==> config.mk <==
export PLATFORM = ihp-sg13g2
export DESIGN_NAME = pipe_ctrl
export DESIGN_NICKNAME = d
export VERILOG_FILES = /design/src/rtl/pipe_ctrl.sv
export SDC_FILE = /design/constraint.sdc
export NUM_CORES = 1
export LEC_CHECK = 0
export ABC_AREA = 1
export BUFFER_PORTS_ARGS = -buffer_cell sg13g2_buf_2
export CAP_MARGIN = 20
export CELL_PAD_IN_SITES_DETAIL_PLACEMENT = 0
export CELL_PAD_IN_SITES_GLOBAL_PLACEMENT = 1
export CORE_UTILIZATION = 44
export DETAILED_ROUTE_END_ITERATION = 10
export PLACE_DENSITY = 0.95
export SLEW_MARGIN = 20
export SYNTH_ARGS = -nofsm -noshare
export SYNTH_HDL_FRONTEND = slang
export SYNTH_SLANG_ARGS = --single-unit
==> constraint.sdc <==
create_clock -name clk -period 2.07 [get_ports clk]
set_clock_uncertainty 0.1 [all_clocks]
set_input_delay 0.1035 -clock clk [delete_from_list [all_inputs] [get_ports clk]]
set_output_delay 0.1035 -clock clk [all_outputs]
set_load 0.01 [all_outputs]
==> src/rtl/pipe_ctrl.sv <==
// Pipeline sequencer and hazard unit for the ID/EX/MEM/WB ALU datapath.
// Tracks per-stage instruction state and drives capture, forwarding and writeback controls.
module pipe_ctrl #(
    parameter int PC_REG = 15,
    parameter int FWD_EN = 1
) (
    input  logic       clk,
    input  logic       rst,
    input  logic       id_valid,
    output logic       id_ready,
    input  logic [3:0] id_rn,
    input  logic       id_use_rn,
    input  logic [3:0] id_rm,
    input  logic       id_use_rm,
    input  logic [3:0] id_rs,
    input  logic       id_use_rs,
    input  logic [3:0] id_rd,
    input  logic       id_wr_rd,
    input  logic       id_is_load,
    input  logic       id_set_flags,
    input  logic [2:0] id_alu_op,
    input  logic       flush,
    output logic [1:0] sel_A_in,
    output logic [1:0] sel_B_in,
    output logic [1:0] sel_shift_in,
    output logic       en_A,
    output logic       en_B,
    output logic       en_S,
    output logic [2:0] ALU_op,
    output logic       w_en1,
    output logic [3:0] w_addr1,
    output logic       sel_w_data,
    output logic       en_out1,
    output logic       en_out2,
    output logic       en_status1,
    output logic       en_status2
);
    localparam logic [3:0] PC_IDX = PC_REG[3:0];
    localparam logic       FWD_ON = (FWD_EN != 0);

    typedef struct packed {
        logic       valid;
        logic [3:0] rd;
        logic       wr_rd;
        logic       is_load;
        logic       set_flags;
    } stage_t;

    stage_t     ex_q, ex_d, mem_q, mem_d, wb_q, wb_d;
    logic [2:0] ex_op_q, ex_op_d;

    logic [2:0] src_use, src_fwd, src_stall;
    logic [3:0] src_reg [3];
    logic       port_conflict, stall, capture;
    logic       ex_live, ex_wr_alu, wb_wr_load;

    // Index 0 = A (rn), 1 = B (rm), 2 = shift amount (rs).
    always_comb begin
        src_use   = {id_use_rs, id_use_rm, id_use_rn};
        src_reg[0] = id_rn;
        src_reg[1] = id_rm;
        src_reg[2] = id_rs;
        src_fwd   = '0;
        src_stall = '0;
        for (int i = 0; i < 3; i++) begin
            if (src_use[i] && (src_reg[i] != PC_IDX)) begin
                if (ex_q.valid && ex_q.wr_rd && (ex_q.rd == src_reg[i])) begin
                    if (!ex_q.is_load && FWD_ON) src_fwd[i] = 1'b1;
                    else                         src_stall[i] = 1'b1;
                end
                if (mem_q.valid && mem_q.wr_rd && mem_q.is_load && (mem_q.rd == src_reg[i]))
                    src_stall[i] = 1'b1;
                if (wb_q.valid && wb_q.wr_rd && wb_q.is_load && (wb_q.rd == src_reg[i]))
                    src_stall[i] = 1'b1;
            end
        end
        // An ALU writer entering EX next cycle would meet the MEM load in WB on port 1.
        port_conflict = id_wr_rd & ~id_is_load & mem_q.valid & mem_q.is_load;
        stall         = id_valid & ((|src_stall) | port_conflict);
        capture       = id_valid & ~stall & ~flush;
    end

    always_comb begin
        id_ready     = ~stall;
        en_A         = capture;
        en_B         = capture;
        en_S         = capture;
        sel_A_in     = (id_use_rn && (id_rn == PC_IDX)) ? 2'b11 : (src_fwd[0] ? 2'b01 : 2'b00);
        sel_B_in     = src_fwd[1] ? 2'b01 : 2'b00;
        sel_shift_in = !id_use_rs ? 2'b11 : (src_fwd[2] ? 2'b01 : 2'b00);

        ex_live      = ex_q.valid & ~flush;
        ex_wr_alu    = ex_live & ex_q.wr_rd & ~ex_q.is_load;
        wb_wr_load   = wb_q.valid & wb_q.wr_rd & wb_q.is_load;

        en_out1      = ex_live;
        en_status1   = ex_live & ex_q.set_flags;
        en_out2      = mem_q.valid;
        en_status2   = mem_q.valid & mem_q.set_flags;
        ALU_op       = ex_op_q;
        w_en1        = ex_wr_alu | wb_wr_load;
        w_addr1      = wb_wr_load ? wb_q.rd : ex_q.rd;
        sel_w_data   = wb_wr_load;
    end

    always_comb begin
        ex_d    = ex_q;
        ex_op_d = ex_op_q;
        ex_d.valid = capture;
        if (capture) begin
            ex_d.rd        = id_rd;
            ex_d.wr_rd     = id_wr_rd;
            ex_d.is_load   = id_is_load;
            ex_d.set_flags = id_set_flags;
            ex_op_d        = id_alu_op;
        end
        mem_d = ex_q;
        if (flush) mem_d.valid = 1'b0;
        wb_d = mem_q;
    end

    always_ff @(posedge clk or posedge rst) begin
        if (rst) begin
            ex_q    <= '0;
            mem_q   <= '0;
            wb_q    <= '0;
            ex_op_q <= '0;
        end else begin
            ex_q    <= ex_d;
            mem_q   <= mem_d;
            wb_q    <= wb_d;
            ex_op_q <= ex_op_d;
        end
    end
endmodule
After elaboration in Yosys (flattened, before gate mapping)
Index checks and enable logic that the tools add are counted.

Register bits after elaboration: 26. Input port bits: 29. Word-level logic and storage cells: 93.

Equality and inequality tests: 13. Multiplexer cells: 27. Bitwise operators: 19. Reduce and logical (&&, ||, !) cells: 19.

Operators by type and width (count): $eq A4 B4 Y1 (9); $mux W1 (24); $logic_and A1 B1 Y1 (18); $and A1 B1 Y1 (13); $ne A4 B4 Y1 const B (3); $eq A4 B4 Y1 const B (1); $mux W2 (2); $mux W4 (1); $not A1 Y1 (4); $reduce_or A3 Y1 (1); $or A1 B1 Y1 (2).

Logic depth before layout (Yosys ltp)
Gate-level depths: netlist of the first run.

Word-level depth: 12. Gate-level depth with buffers: 14.

Least setup slack after synthesis of the first run
No wires, ideal clock.

Path type: flip-flop to output port. From: register ex_q[3] in the netlist's numbering. To: output port en_B. Arrival time: 1.061 ns. Path slack: 0.806 ns. Cell stages (with the launch flop): 15. Path buffers: 2. Cell sequence: dfrbpq_1 inv_2 nor2_1 nor2_1 nand2_1 nor2_1 nand2_2 nand2_1 nand2_1 nand2_2 nor2_2 nand3_1 buf_8 inv_1 buf_1.

Cells in the longest elaborated chain, start to end: 12.

Ends and longest elaborated chain: start, declared (line 49) `stage_t ex_q, ex_d, mem_q, mem_d, wb_q, wb_d;`; start signal, assigned (line 124) `ex_q <= '0;`; start signal, assigned (line 129) `ex_q <= ex_d;`; $eq A4 B4 Y1 (line 67) `if (ex_q.valid && ex_q.wr_rd && (ex_q.rd == src_reg[i])) begin`; $logic_and A1 B1 Y1 (line 67); $mux W1 (line 67); $mux W1 (line 71) `if (mem_q.valid && mem_q.wr_rd && mem_q.is_load && (mem_q.rd == src_reg[i]))`; $mux W1 (line 73) `if (wb_q.valid && wb_q.wr_rd && wb_q.is_load && (wb_q.rd == src_reg[i]))`; $mux W1 (line 66) `if (src_use[i] && (src_reg[i] != PC_IDX)) begin`; $reduce_or A3 Y1 (*) (line 79) `stall = id_valid & ((|src_stall) | port_conflict);`; $or A1 B1 Y1 (*) (line 79); $and A1 B1 Y1 (*) (line 79); $not A1 Y1 (*) (line 80) `capture = id_valid & ~stall & ~flush;`; $and A1 B1 Y1 (*) (2 in series) (line 80); end, declared (line 27) `output logic en_B,`.

Every way passes the cells marked *; elsewhere a longest branch is shown, timed or not.

Worst setup path in the final report of the first run
From: register ex_q[2] in the netlist's numbering. To: register ex_q[4] in the netlist's numbering.

Cells in the longest elaborated chain, start to end: 12.

Ends and longest elaborated chain (line): $logic_and A1 B1 Y1 (*) (67); $logic_and A1 B1 Y1 (67); $mux W1 (67); $mux W1 (71); $mux W1 (73); $mux W1 (66); $reduce_or A3 Y1 (*) (79); $or A1 B1 Y1 (*) (79); $and A1 B1 Y1 (*) (79); $not A1 Y1 (*) (80); $and A1 B1 Y1 (*) (2 in series) (80).

Marks and branches as above. A chain may end at the register's enable or synchronous reset.

==> results of run 1 <==
-- cell type report --
class,count,area [um^2]
Timing Repair Buffer,70,671
Multi-Input combinational cell,158,1570
Tie cell,1,7.26
Sequential cell,26,1270
Inverter,20,120
Clock inverter,2,10.9
Fill cell,365,2860
Clock buffer,5,72.6
-- worst register-to-register path: stages, from the launching register on --
cell	delay, ps
dfrbpq_1	220
nand2_1	130
a21oi_1	90
o21ai_1	60
nor2_1	100
nand3_1	90
nand2_1	50
nand2_2	100
nand3_1	100
buf_1	170
buf_1	170
nand2_1	70
nand2_1	40
-- power groups by stage --
| stage | logic [uW] | clock network, uW | registers, uW |
|---|---|---|---|
| after global placement | 188 | 0 | 798 |
| final | 202 | 188 | 791 |
| after global routing | 224 | 213 | 797 |
| after floorplan | 126 | 0 | 789 |
| after CTS | 202 | 195 | 790 |
| after detailed placement | 192 | 0 | 798 |
-- per-stage QoR --
stage / hold WS (ps) / power, uW / cells
after global placement: 95.2 / 986 / 264
after detailed placement: 97.1 / 990 / 264
after floorplan: 92.4 / 914 / 213
after CTS: 0.412 / 1190 / 279
final: 7.89 / 1180 / 282
after global routing: 0.485 / 1230 / 282
-- cells in the final DEF (no fill, tap or decap) --
cell	count
o21ai_1	6
nand4_1	12
nor2b_2	2
tielo	1
mux2_1	1
and2_1	2
nand2b_1	2
xor2_1	15
nor3_1	1
inv_1	18
dfrbpq_1	26
inv_4	1
buf_4	5
nor2_2	1
dlygate4sd3_1	8
nor2b_1	3
a21o_1	1
buf_2	50
nand2_2	27
nand2_1	40
xnor2_1	15
nand3_1	6
nor2_1	23
a21oi_1	1
buf_1	12
inv_2	3
-- how the worst min path moves through the flow --
stage	end	slack, ps	cells after the start
after detailed placement	wb_q[2]	100	0
final	ex_q[1]	8	3
after global routing	ex_q[5]	0.5	3
after CTS	ALU_op[1]	0.4	3
after floorplan	wb_q[2]	90	0
after global placement	wb_q[2]	100	0
-- cells by family after synthesis --
family / after synthesis / share of synthesized area, %
other: 1 / 0.236
muxes: 1 / 0.591
DFF: 26 / 41.5
buffers and inverters: 28 / 6.97
AOI/OAI and AO/OA: 8 / 2.48
and+or+nand+nor: 119 / 34.0
xor gates and xnor gates: 30 / 14.2
-- synthesized netlist by cell type, drive strengths merged --
| cell type | instances | share of area (%) |
|---|---|---|
| o21ai | 6 | 1.8 |
| nand3 | 6 | 1.8 |
| mux2 | 1 | 0.59 |
| nand2 | 67 | 19 |
| xor2 | 15 | 7.1 |
| dfrbpq | 26 | 41 |
| inv | 20 | 3.9 |
| nor3 | 1 | 0.30 |
| buf | 8 | 3.1 |
| tielo | 1 | 0.24 |
| a21oi | 1 | 0.30 |
| xnor2 | 15 | 7.1 |
| nand4 | 12 | 4.3 |
| nor2b | 5 | 1.7 |
| nor2 | 24 | 5.8 |
| and2 | 2 | 0.59 |
| nand2b | 2 | 0.59 |
| a21o | 1 | 0.41 |
-- sequential cells by signal, summed over array words and instances (netlist names) --
| register | flops |
|---|---|
| ALU_op | 3 |
| ex_q | 8 |
| mem_q | 7 |
| wb_q | 7 |
| en_out2 | 1 |
-- layer usage --
layer	up-vias	part of all wire, %
Metal1	820	-
Metal2	584	56
Metal3	12	43
Metal4	0	0.90
Metal5	-	0
-- repair_timing --
action	CTS	global route
hold buffers	8	0
setup buffers	0	3
hold endpoints to repair	8	0
endpoints found under the setup margin	0	3
==> run metrics, run 1 <==
Final #Nets=approximately 310; r2r setup slk=between 400 and 500 ps; first-pass GRT wire length=9430 um; antenna viol nets, final=0; reg2reg path depth=12; Worst Path Arrival=between 1500 and 2000 ps; 1st-pass router iterations=4; Std-Cell Rows=21; root buf cell=buf_4; Total Die Area=between 10,000 and 15,000 um^2; grt peak-use layer=Metal2; worst min path class=in2reg; Slowest Stage Delay on Critical Path=between 200 and 250 ps; Detailed Route Iter0 Violations=51; Metal3 WL=about 2600 um; max frequency=about 620 MHz; syn nets=between 200 and 250; n_diodes=0; RSZ-0062 raised after global routing=no; max-cap viol count=0; Design Area, Final=between 3000 and 4000 um^2; Clk pin slew, worst setup/hold paths=about 50 ps; Reg-to-Reg Start=ex_q[2]; P_sw=roughly 230 uW; Port Buf Inserts=50; combinational share of power=about 17%; cts bufs inserted=5; Mean Syn Cell Area=14.4 um^2; starting density of the core=between 40% and 50%; Clock Path Buffers=2; Int Power=roughly 950 uW; post-synth design cell area=between 3000 and 4000 um^2; Crit. Startpoint=ex_q[2]; endpoints failing setup=0; Bufs and invs on worst path=2; core area=about 6600 um^2; slack of the critical path=about 450 ps; max-fanout violation count=0; Worst Setup End Kind=flip-flop; drt drc=0; pwr dens=around 320 nW/um^2; Post-DP HPWL=around 5000 um; antenna violations before repair=0; total routed wirelength=6110 um; Mapped Cells=about 210; clock latency on the worst-skew pair=190 ps; largest net degree at the start of global routing=9; DIE WIDTH=~120 um; post-synthesis cell type count=25; Final period util=78.3%; Final Wtd Congestion=about 0.55; hold_sp=id_is_load; termination of the worst setup path=ex_q[4]; Metal4 wire len=roughly 55 um; Layout area overhead=21.5%; sequential-to-total area share from yosys stat=41.5%; CP cell instances=nand2_1 -> a21oi_1 -> o21ai_1 -> nor2_1 -> nand3_1 -> nand2_1 -> nand2_2 -> nand3_1 -> buf_1 -> buf_1 -> nand2_1 -> nand2_1; Vias/cell=5.02; Post-Place Setup Slack=~380 ps; Worst EP required=~2000 ps; run status=complete, no violations; VDD IR max=roughly 0.0045 V; Vert. Die Dim=approximately 120 um; Metal4 Track Usage GR=0%; H-tree Lvls=2; wl on Metal2=3450 um; Syn. warnings=1; GR Overflow Total=0; DP Area=roughly 3500 um^2; clock group share of total power=between 10% and 20%; clock sink count=26; vias in the first global route=approximately 1,500; Slew @ Worst Pin=about 220 ps; Pleak=slightly above 0.2 uW; CTS tree=done; Final Max Slew Viols=0; Worst Setup Start Kind=flip-flop; slowest stage cell, crit path=dfrbpq_1; post-CTS sizing=0; Tapcells=0; via count=roughly 1,400; number of synthesized register bits=26; Top delay family on crit path=simple AND/OR/NAND/NOR gates; grt Metal2 use=15.5%; Worst R2R End=ex_q[4]; max_slew headroom=roughly nine tenths; Setup CP Type=reg2reg; overall routing resource usage=6.07%; crit path time final=1620 ps; Metal3 Usage GRT=9.53%; Final Hold Viols=0; Ports=between 50 and 60; final core occ=between 50% and 60%; Critical Path Stages=12; wire length per cell=around 22 um; Seq pwr share=66.9%; final setup TNS=0 ps; Crit path top cell by count=nand2_1; share of cells above drive strength 1=approximately a third; sw frac=about a fifth; critical-path maximum fanout=7
No activity file was read; power rests on OpenSTA's default activity.
==> run 2, diff against run 1 <==
Settings changed: ABC_AREA 1 to 0, CORE_UTILIZATION 44 to 41, PLACE_DENSITY 0.95 to 0.9.
Clock period 2.07 ns to 1.7 ns, I/O delays scaled along.
==> run 2 against run 1 <==
Compared with the run above:
- highest routed layer is now Metal5
- synthesized area down 13%
- critical path type unchanged
- first-iteration DRC count increased by 65%
- combinational power is 51% higher
- cell count shrank 18%
- wire length up 1.3%
- sequential power rose by 24%
- global-route usage increased by 0.24 points
- core utilization up 2.8 points
- fmax rose by 0.70%
- die area is 4.9% lower
- worst hold slack better by 74 ps
==> run metrics, run 2 <==
n_diodes=0; r2r setup slk=between 90 and 100 ps; crit path time final=roughly 1600 ps; highest-count cells in the layout ignoring fill and taps=buf_2 (52), buf_1 (24), xor2_1 (23); post-synthesis cell type count=26; vias in the first global route=1,307; CTS tree=done; most common cell in the netlist=dfrbpq_1; cts bufs inserted=5; Std-Cell Rows=20; Slew @ Worst Pin=between 200 and 300 ps; Tapcells=0; Crit. Startpoint=ex_q[4]; max frequency=around 620 MHz; Bufs and invs on worst path=2; clock sink count=26; pwr dens=~420 nW/um^2; max_slew headroom=around nine tenths; drt drc=0; worst min path class=in2async; Final period util=between 90% and 100%; Final Max Slew Viols=0; most common cell after layout, fill and taps aside=buf_2; run status=complete, no violations; max-fanout violation count=0; Synth area leaders=dfrbpq_1 (48%), xor2_1 (13%), mux2_1 (8.9%); 1st-pass router iterations=4; Worst Path Arrival=about 1600 ps; Final Wtd Congestion=~0.54; GR Overflow Total=0; clock latency on the worst-skew pair=190 ps; Clock Path Buffers=2; Ports=52; Reg-to-Reg Start=ex_q[4]; antenna violations before repair=0; H-tree Lvls=2; Pleak=0.175 uW; critical-path maximum fanout=6; antenna viol nets, final=0; Syn. warnings=1; slack of the critical path=just over 90 ps; starting density of the core=a little over two fifths; Mean Syn Cell Area=roughly 19 um^2; first-pass GRT wire length=between 9000 and 10,000 um; flip-flop count of the largest register after layout=8; top flop regs=ex_q: 8 flops, mem_q: 7 flops, wb_q: 7 flops; commonest cells in the synthesized netlist=dfrbpq_1 (26), xor2_1 (23), mux2_1 (13), xnor2_1 (13), nand4_1 (10); Worst EP required=roughly 1700 ps; Layout area overhead=35.1%; Vert. Die Dim=about 120 um; slowest stage cell, crit path=dfrbpq_2; via count=between 1,000 and 1,500; VDD IR max=0.00370 V; Vias/cell=5.71; Synth top area share=around 48%; Post-synth top flop=dfrbpq_1; CP cell instances=xor2_1 -> nor4_1 -> a221oi_1 -> nand4_1 -> nor4_2 -> buf_4 -> buf_1 -> mux2_1; share of cells above drive strength 1=a little under a third; Design Area, Final=between 3000 and 4000 um^2; sequential-to-total area share from yosys stat=between 40 and 50%; Clk pin slew, worst setup/hold paths=~50 ps; Detailed Route Iter0 Violations=84; final setup TNS=0 ps; Post-Place Setup Slack=between 90 and 100 ps; largest net degree at the start of global routing=9; endpoints failing setup=0; Worst Setup End Kind=flip-flop; Final Hold Viols=0; Worst Setup Start Kind=flip-flop; DP Area=between 3000 and 4000 um^2; overall routing resource usage=6.31%; wire length per cell=around 27 um; Total Die Area=roughly 13,000 um^2; Final #Nets=260; total routed wirelength=about 6200 um; number of synthesized register bits=26; Top delay family on crit path=simple AND/OR/NAND/NOR gates; Setup CP Type=reg2reg; RSZ-0062 raised after global routing=no; Port Buf Inserts=50; Mapped Cells=138; largest area contributor in the netlist=dfrbpq_1; core area=6060 um^2; post-synth design cell area=between 2000 and 3000 um^2; Post-DP HPWL=between 4000 and 5000 um; syn nets=167; Filler Cells Inserted=between 300 and 400; root buf cell=buf_4; Largest Register=ex_q; DIE WIDTH=between 100 and 150 um; Slowest Stage Delay on Critical Path=roughly 230 ps; max-cap viol count=0
run 2: cell types whose count changed after synthesis, moves of 4 or more:
cell and change:
mux2_1 +12, nor2_1 -21, xor2_1 +8, nand2_2 -27, nand2_1 -38, o21ai_1 -5, nor3_1 +8, and4_1 +4
and2_1 +5, inv_1 -11
run 2: worst reg2reg max path, stage delays in order (launching register included):
cell	delay, ps
dfrbpq_2	230
xor2_1	120
nor4_1	70
a221oi_1	160
nand4_1	180
nor4_2	220
buf_4	160
buf_1	100
mux2_1	170
run 2: cells by family (layout without fill, tap and decap cells):
kind of cell | after synthesis | count (layout) | synth area share (%)
muxes | 14 | 14 | 9.61
AOI/OAI and AO/OA | 7 | 7 | 2.79
and+or+nand+nor | 45 | 45 | 17.2
buffers and inverters | 9 | 102 | 2.72
DFF | 26 | 26 | 47.8
xor gates and xnor gates | 36 | 36 | 19.6
other | 1 | 1 | 0.272
run 2: timing repair:
| action | 4_1_cts | 5_1_grt |
|---|---|---|
| setup buffers | 0 | 21 |
| pin swaps | 0 | 3 |
| hold buffers | 11 | 0 |
| setup endpoints to repair | 3 | 3 |
| gates resized for setup | 2 | 13 |
| hold endpoints to repair | 11 | 0 |
run 2: final cells by class:
cell class / instances / area (um^2) / area share (%)
multi-input cells: 102 / 1310 / 36.5
flip-flops and latches: 26 / 1290 / 35.9
repair buffers: 90 / 878 / 24.4
clock buffers: 5 / 72.6 / 2.02
inverters: 5 / 27.2 / 0.756
clock inverters: 2 / 10.9 / 0.303
tie cells: 1 / 7.26 / 0.202
run 2: metrics by stage:
step                hold WS, ps  std cells  total power, uW  util (%)
finish                     81.8        231             1520      59.4
global route               77.4        231             1590      59.4
CTS                        74.9        210             1480      56.0
detailed placement          109        192             1230      51.6
global placement            108        192             1220      51.6
floorplan                  74.9        138             1120         -
run 2: metal layers:
layer   routed length, um  global-route usage, %
Metal2               3250                   16.5
Metal3               2570                   9.63
Metal4                353                      0
Metal5                 17                      0
run 2: final timing paths:
kind / end / cells after the start
worst max register to register: ALU_op[2] / 8
worst max-delay path: ALU_op[2] / 8
worst min register to register: wb_q[2] / 0
max in group asynchronous: mem_q[4] / 4
worst min-delay path: ALU_op[1] / 2
min in group clk: wb_q[2] / 0
run 2: where the power goes:
group          internal (uW)  total [uW]  switching (uW)
registers                927         978            50.4
logic                    176         305             128
clock network            112         242             130
total                   1220        1520             309
==> run 3, diff against run 2 <==
==> constraint.sdc (replaced) <==
create_clock -name clk -period 1.7 [get_ports clk]
set_clock_uncertainty 0.1 [all_clocks]
set_input_delay 0.255 -clock clk [delete_from_list [all_inputs] [get_ports clk]]
set_output_delay 0.255 -clock clk [all_outputs]
set_load 0.01 [all_outputs]
==> run 3 against run 2 <==
Compared with the run above:
- the run now ends with setup timing unresolved
- count of clock-buffer cells in the layout did not move
- critical endpoint is now en_A
- core utilization down 1.8 points
- non-clock buffer count shrank 8
- via count decreased by 1.2%
- sequential share of layout area rose by 1.1 points
- combinational power decreased by 5%
- wire length rose by 0.73%
==> run metrics, run 3 (synthesis results as in run 2) <==
run status=finished, violations left; violated checks=setup timing; Post-DP HPWL=~5000 um; sw frac=between 20% and 30%; GR Overflow Total=0; Std-Cell Rows=20; root buf cell=buf_4; Final #Nets=roughly 250; core area=about 6100 um^2; max_slew headroom=between 90% and 100%; r2r setup slk=50 ps; Pleak=~0.18 uW; largest net degree at the start of global routing=9; max-fanout violation count=0; Final Wtd Congestion=approximately 0.55; worst min path class=in2reg; Final Hold Viols=0; max-cap viol count=0; Reg-to-Reg Start=mem_q[6]; via count=1,304; CTS Hold Bufs=0; Clk pin slew, worst setup/hold paths=40 ps; Tapcells=0; endpoints failing setup=3; vias in the first global route=around 1,300; Int Power=roughly 1200 uW; Final Max Slew Viols=0; overall routing resource usage=between 6 and 7%; Largest Register=ex_q; antenna viol nets, final=0; n_diodes=0; DIE WIDTH=~120 um; clock group share of total power=roughly 16%; final core occ=a little under three fifths; share of cells above drive strength 1=33.2%; most common cell after layout, fill and taps aside=buf_2; Port Buf Inserts=50; Detailed Route Iter0 Violations=about 110; antenna violations before repair=0; Final period util=101%; flip-flop count of the largest register after layout=8; cts bufs inserted=5; drt drc=0; Hold EP=en_out2; Slew @ Worst Pin=about 240 ps; combinational share of power=a little under a fifth; Clock Path Buffers=2; Worst EP required=about 1300 ps; Ports=52; first-pass GRT wire length=9500 um; Worst R2R End=ex_q[2]; Reg area=between 1000 and 1500 um^2; H-tree Lvls=2; Post-Place Setup Slack=-20.4 ps; Vias/cell=roughly 6; crit path time final=1710 ps; starting density of the core=44.0%; Filler Cells Inserted=~330; CTS tree=done; 1st-pass router iterations=4; Seq pwr share=65.1%; Setup CP Type=in2out; top flop regs=ex_q: 8 flops, mem_q: 7 flops, wb_q: 7 flops; Vert. Die Dim=116 um; pwr dens=approximately 430 nW/um^2; Layout area overhead=31.0%; total routed wirelength=6240 um; P_sw=between 300 and 400 uW; slack of the critical path=-10.3 ps; clock latency on the worst-skew pair=between 150 and 200 ps; Inst Count DP=200; highest-count cells in the layout ignoring fill and taps=buf_2 (51), buf_1 (28), xor2_1 (23); final setup TNS=-24.5 ps; VDD IR max=between 0.008 and 0.009 V; area of the multi-input gates=1350 um^2; critical-path maximum fanout=6; Total Die Area=around 13,000 um^2; clock sink count=26; Worst Path Arrival=approximately 1400 ps; max frequency=just under 600 MHz; reg2reg path depth=9; wire length per cell=between 20 and 30 um; Pwr Total=between 1500 and 2000 uW; RSZ-0062 raised after global routing=yes; Worst Setup Start Kind=primary input; Worst Setup End Kind=output port; Hold Path Stages=2; hold_sp=flush; Final Instance Count excl. Fillers=roughly 220
[run 3: cell types whose count changed in the layout (fill, tap and decap cells not counted), moves of 2 or more]
| cell | change |
|---|---|
| dlygate4sd3_1 | -11 |
| a21oi_1 | -2 |
| a21oi_2 | +2 |
| nor3_1 | -2 |
| buf_4 | -2 |
| buf_8 | +2 |
| buf_1 | +4 |
| nor3_2 | +2 |
[run 3: area by class of cell]
| type | count | share of cell area (%) |
|---|---|---|
| multi-input cells | 102 | 38.6 |
| clock inverters | 2 | 0.312 |
| inverters | 5 | 0.780 |
| repair buffers | 82 | 21.1 |
| clock buffers | 5 | 2.08 |
| flip-flops and latches | 26 | 36.9 |
| tie cells | 1 | 0.208 |
[run 3: power groups by stage]
stage                     clock network [uW]  logic (uW)  registers (uW)
after global placement                     0         244             991
final                                    236         290             982
after detailed placement                   0         254             992
after global routing                     265         315             989
after CTS                                244         279             982
after floorplan                            0         148             974
[run 3: repair_timing]
item,4_1_cts,5_1_grt
pin swaps,3,11
setup buffers,9,7
endpoints found under the setup margin,4,14
gates resized for setup,10,3
[run 3: critical path: stages]
cell      delay [ps]
buf_2             90
nand4_1          170
and4_1           140
a221oi_1         160
nand4_1          160
nor4_2           170
buf_8            130
buf_2             80
[run 3: how the worst max path moves through the flow]
stage / startpoint / end / slack, ps / cells past startpoint
global placement: id_rn[3] / ex_q[6] / 30 / 9
finish: id_rs[3] / en_A / -10 / 8
floorplan: id_rn[3] / en_B / 180 / 7
detailed placement: id_rs[3] / ex_q[6] / -20 / 9
CTS: ex_q[6] / en_A / 0.2 / 7
global route: id_rs[3] / en_A / -90 / 8
[run 3: per-layer routing]
metal | share of wire (%) | GRT usage [%] | routed length (um) | vias up
Metal2 | 54 | 17.1 | 3360 | 591
Metal4 | 3.7 | 0.315 | 228 | 0
Metal1 | - | - | - | 676
Metal3 | 43 | 9.39 | 2650 | 37
Metal5 | 0 | 0 | 0 | -
[run 3: per-stage QoR]
| step | hold slack, ps | area [um^2] |
|---|---|---|
| floorplan | 101 | 2660 |
| global placement | 107 | 3240 |
| detailed placement | 108 | 3240 |
| CTS | 101 | 3420 |
| global route | 104 | 3490 |
| finish | 113 | 3490 |
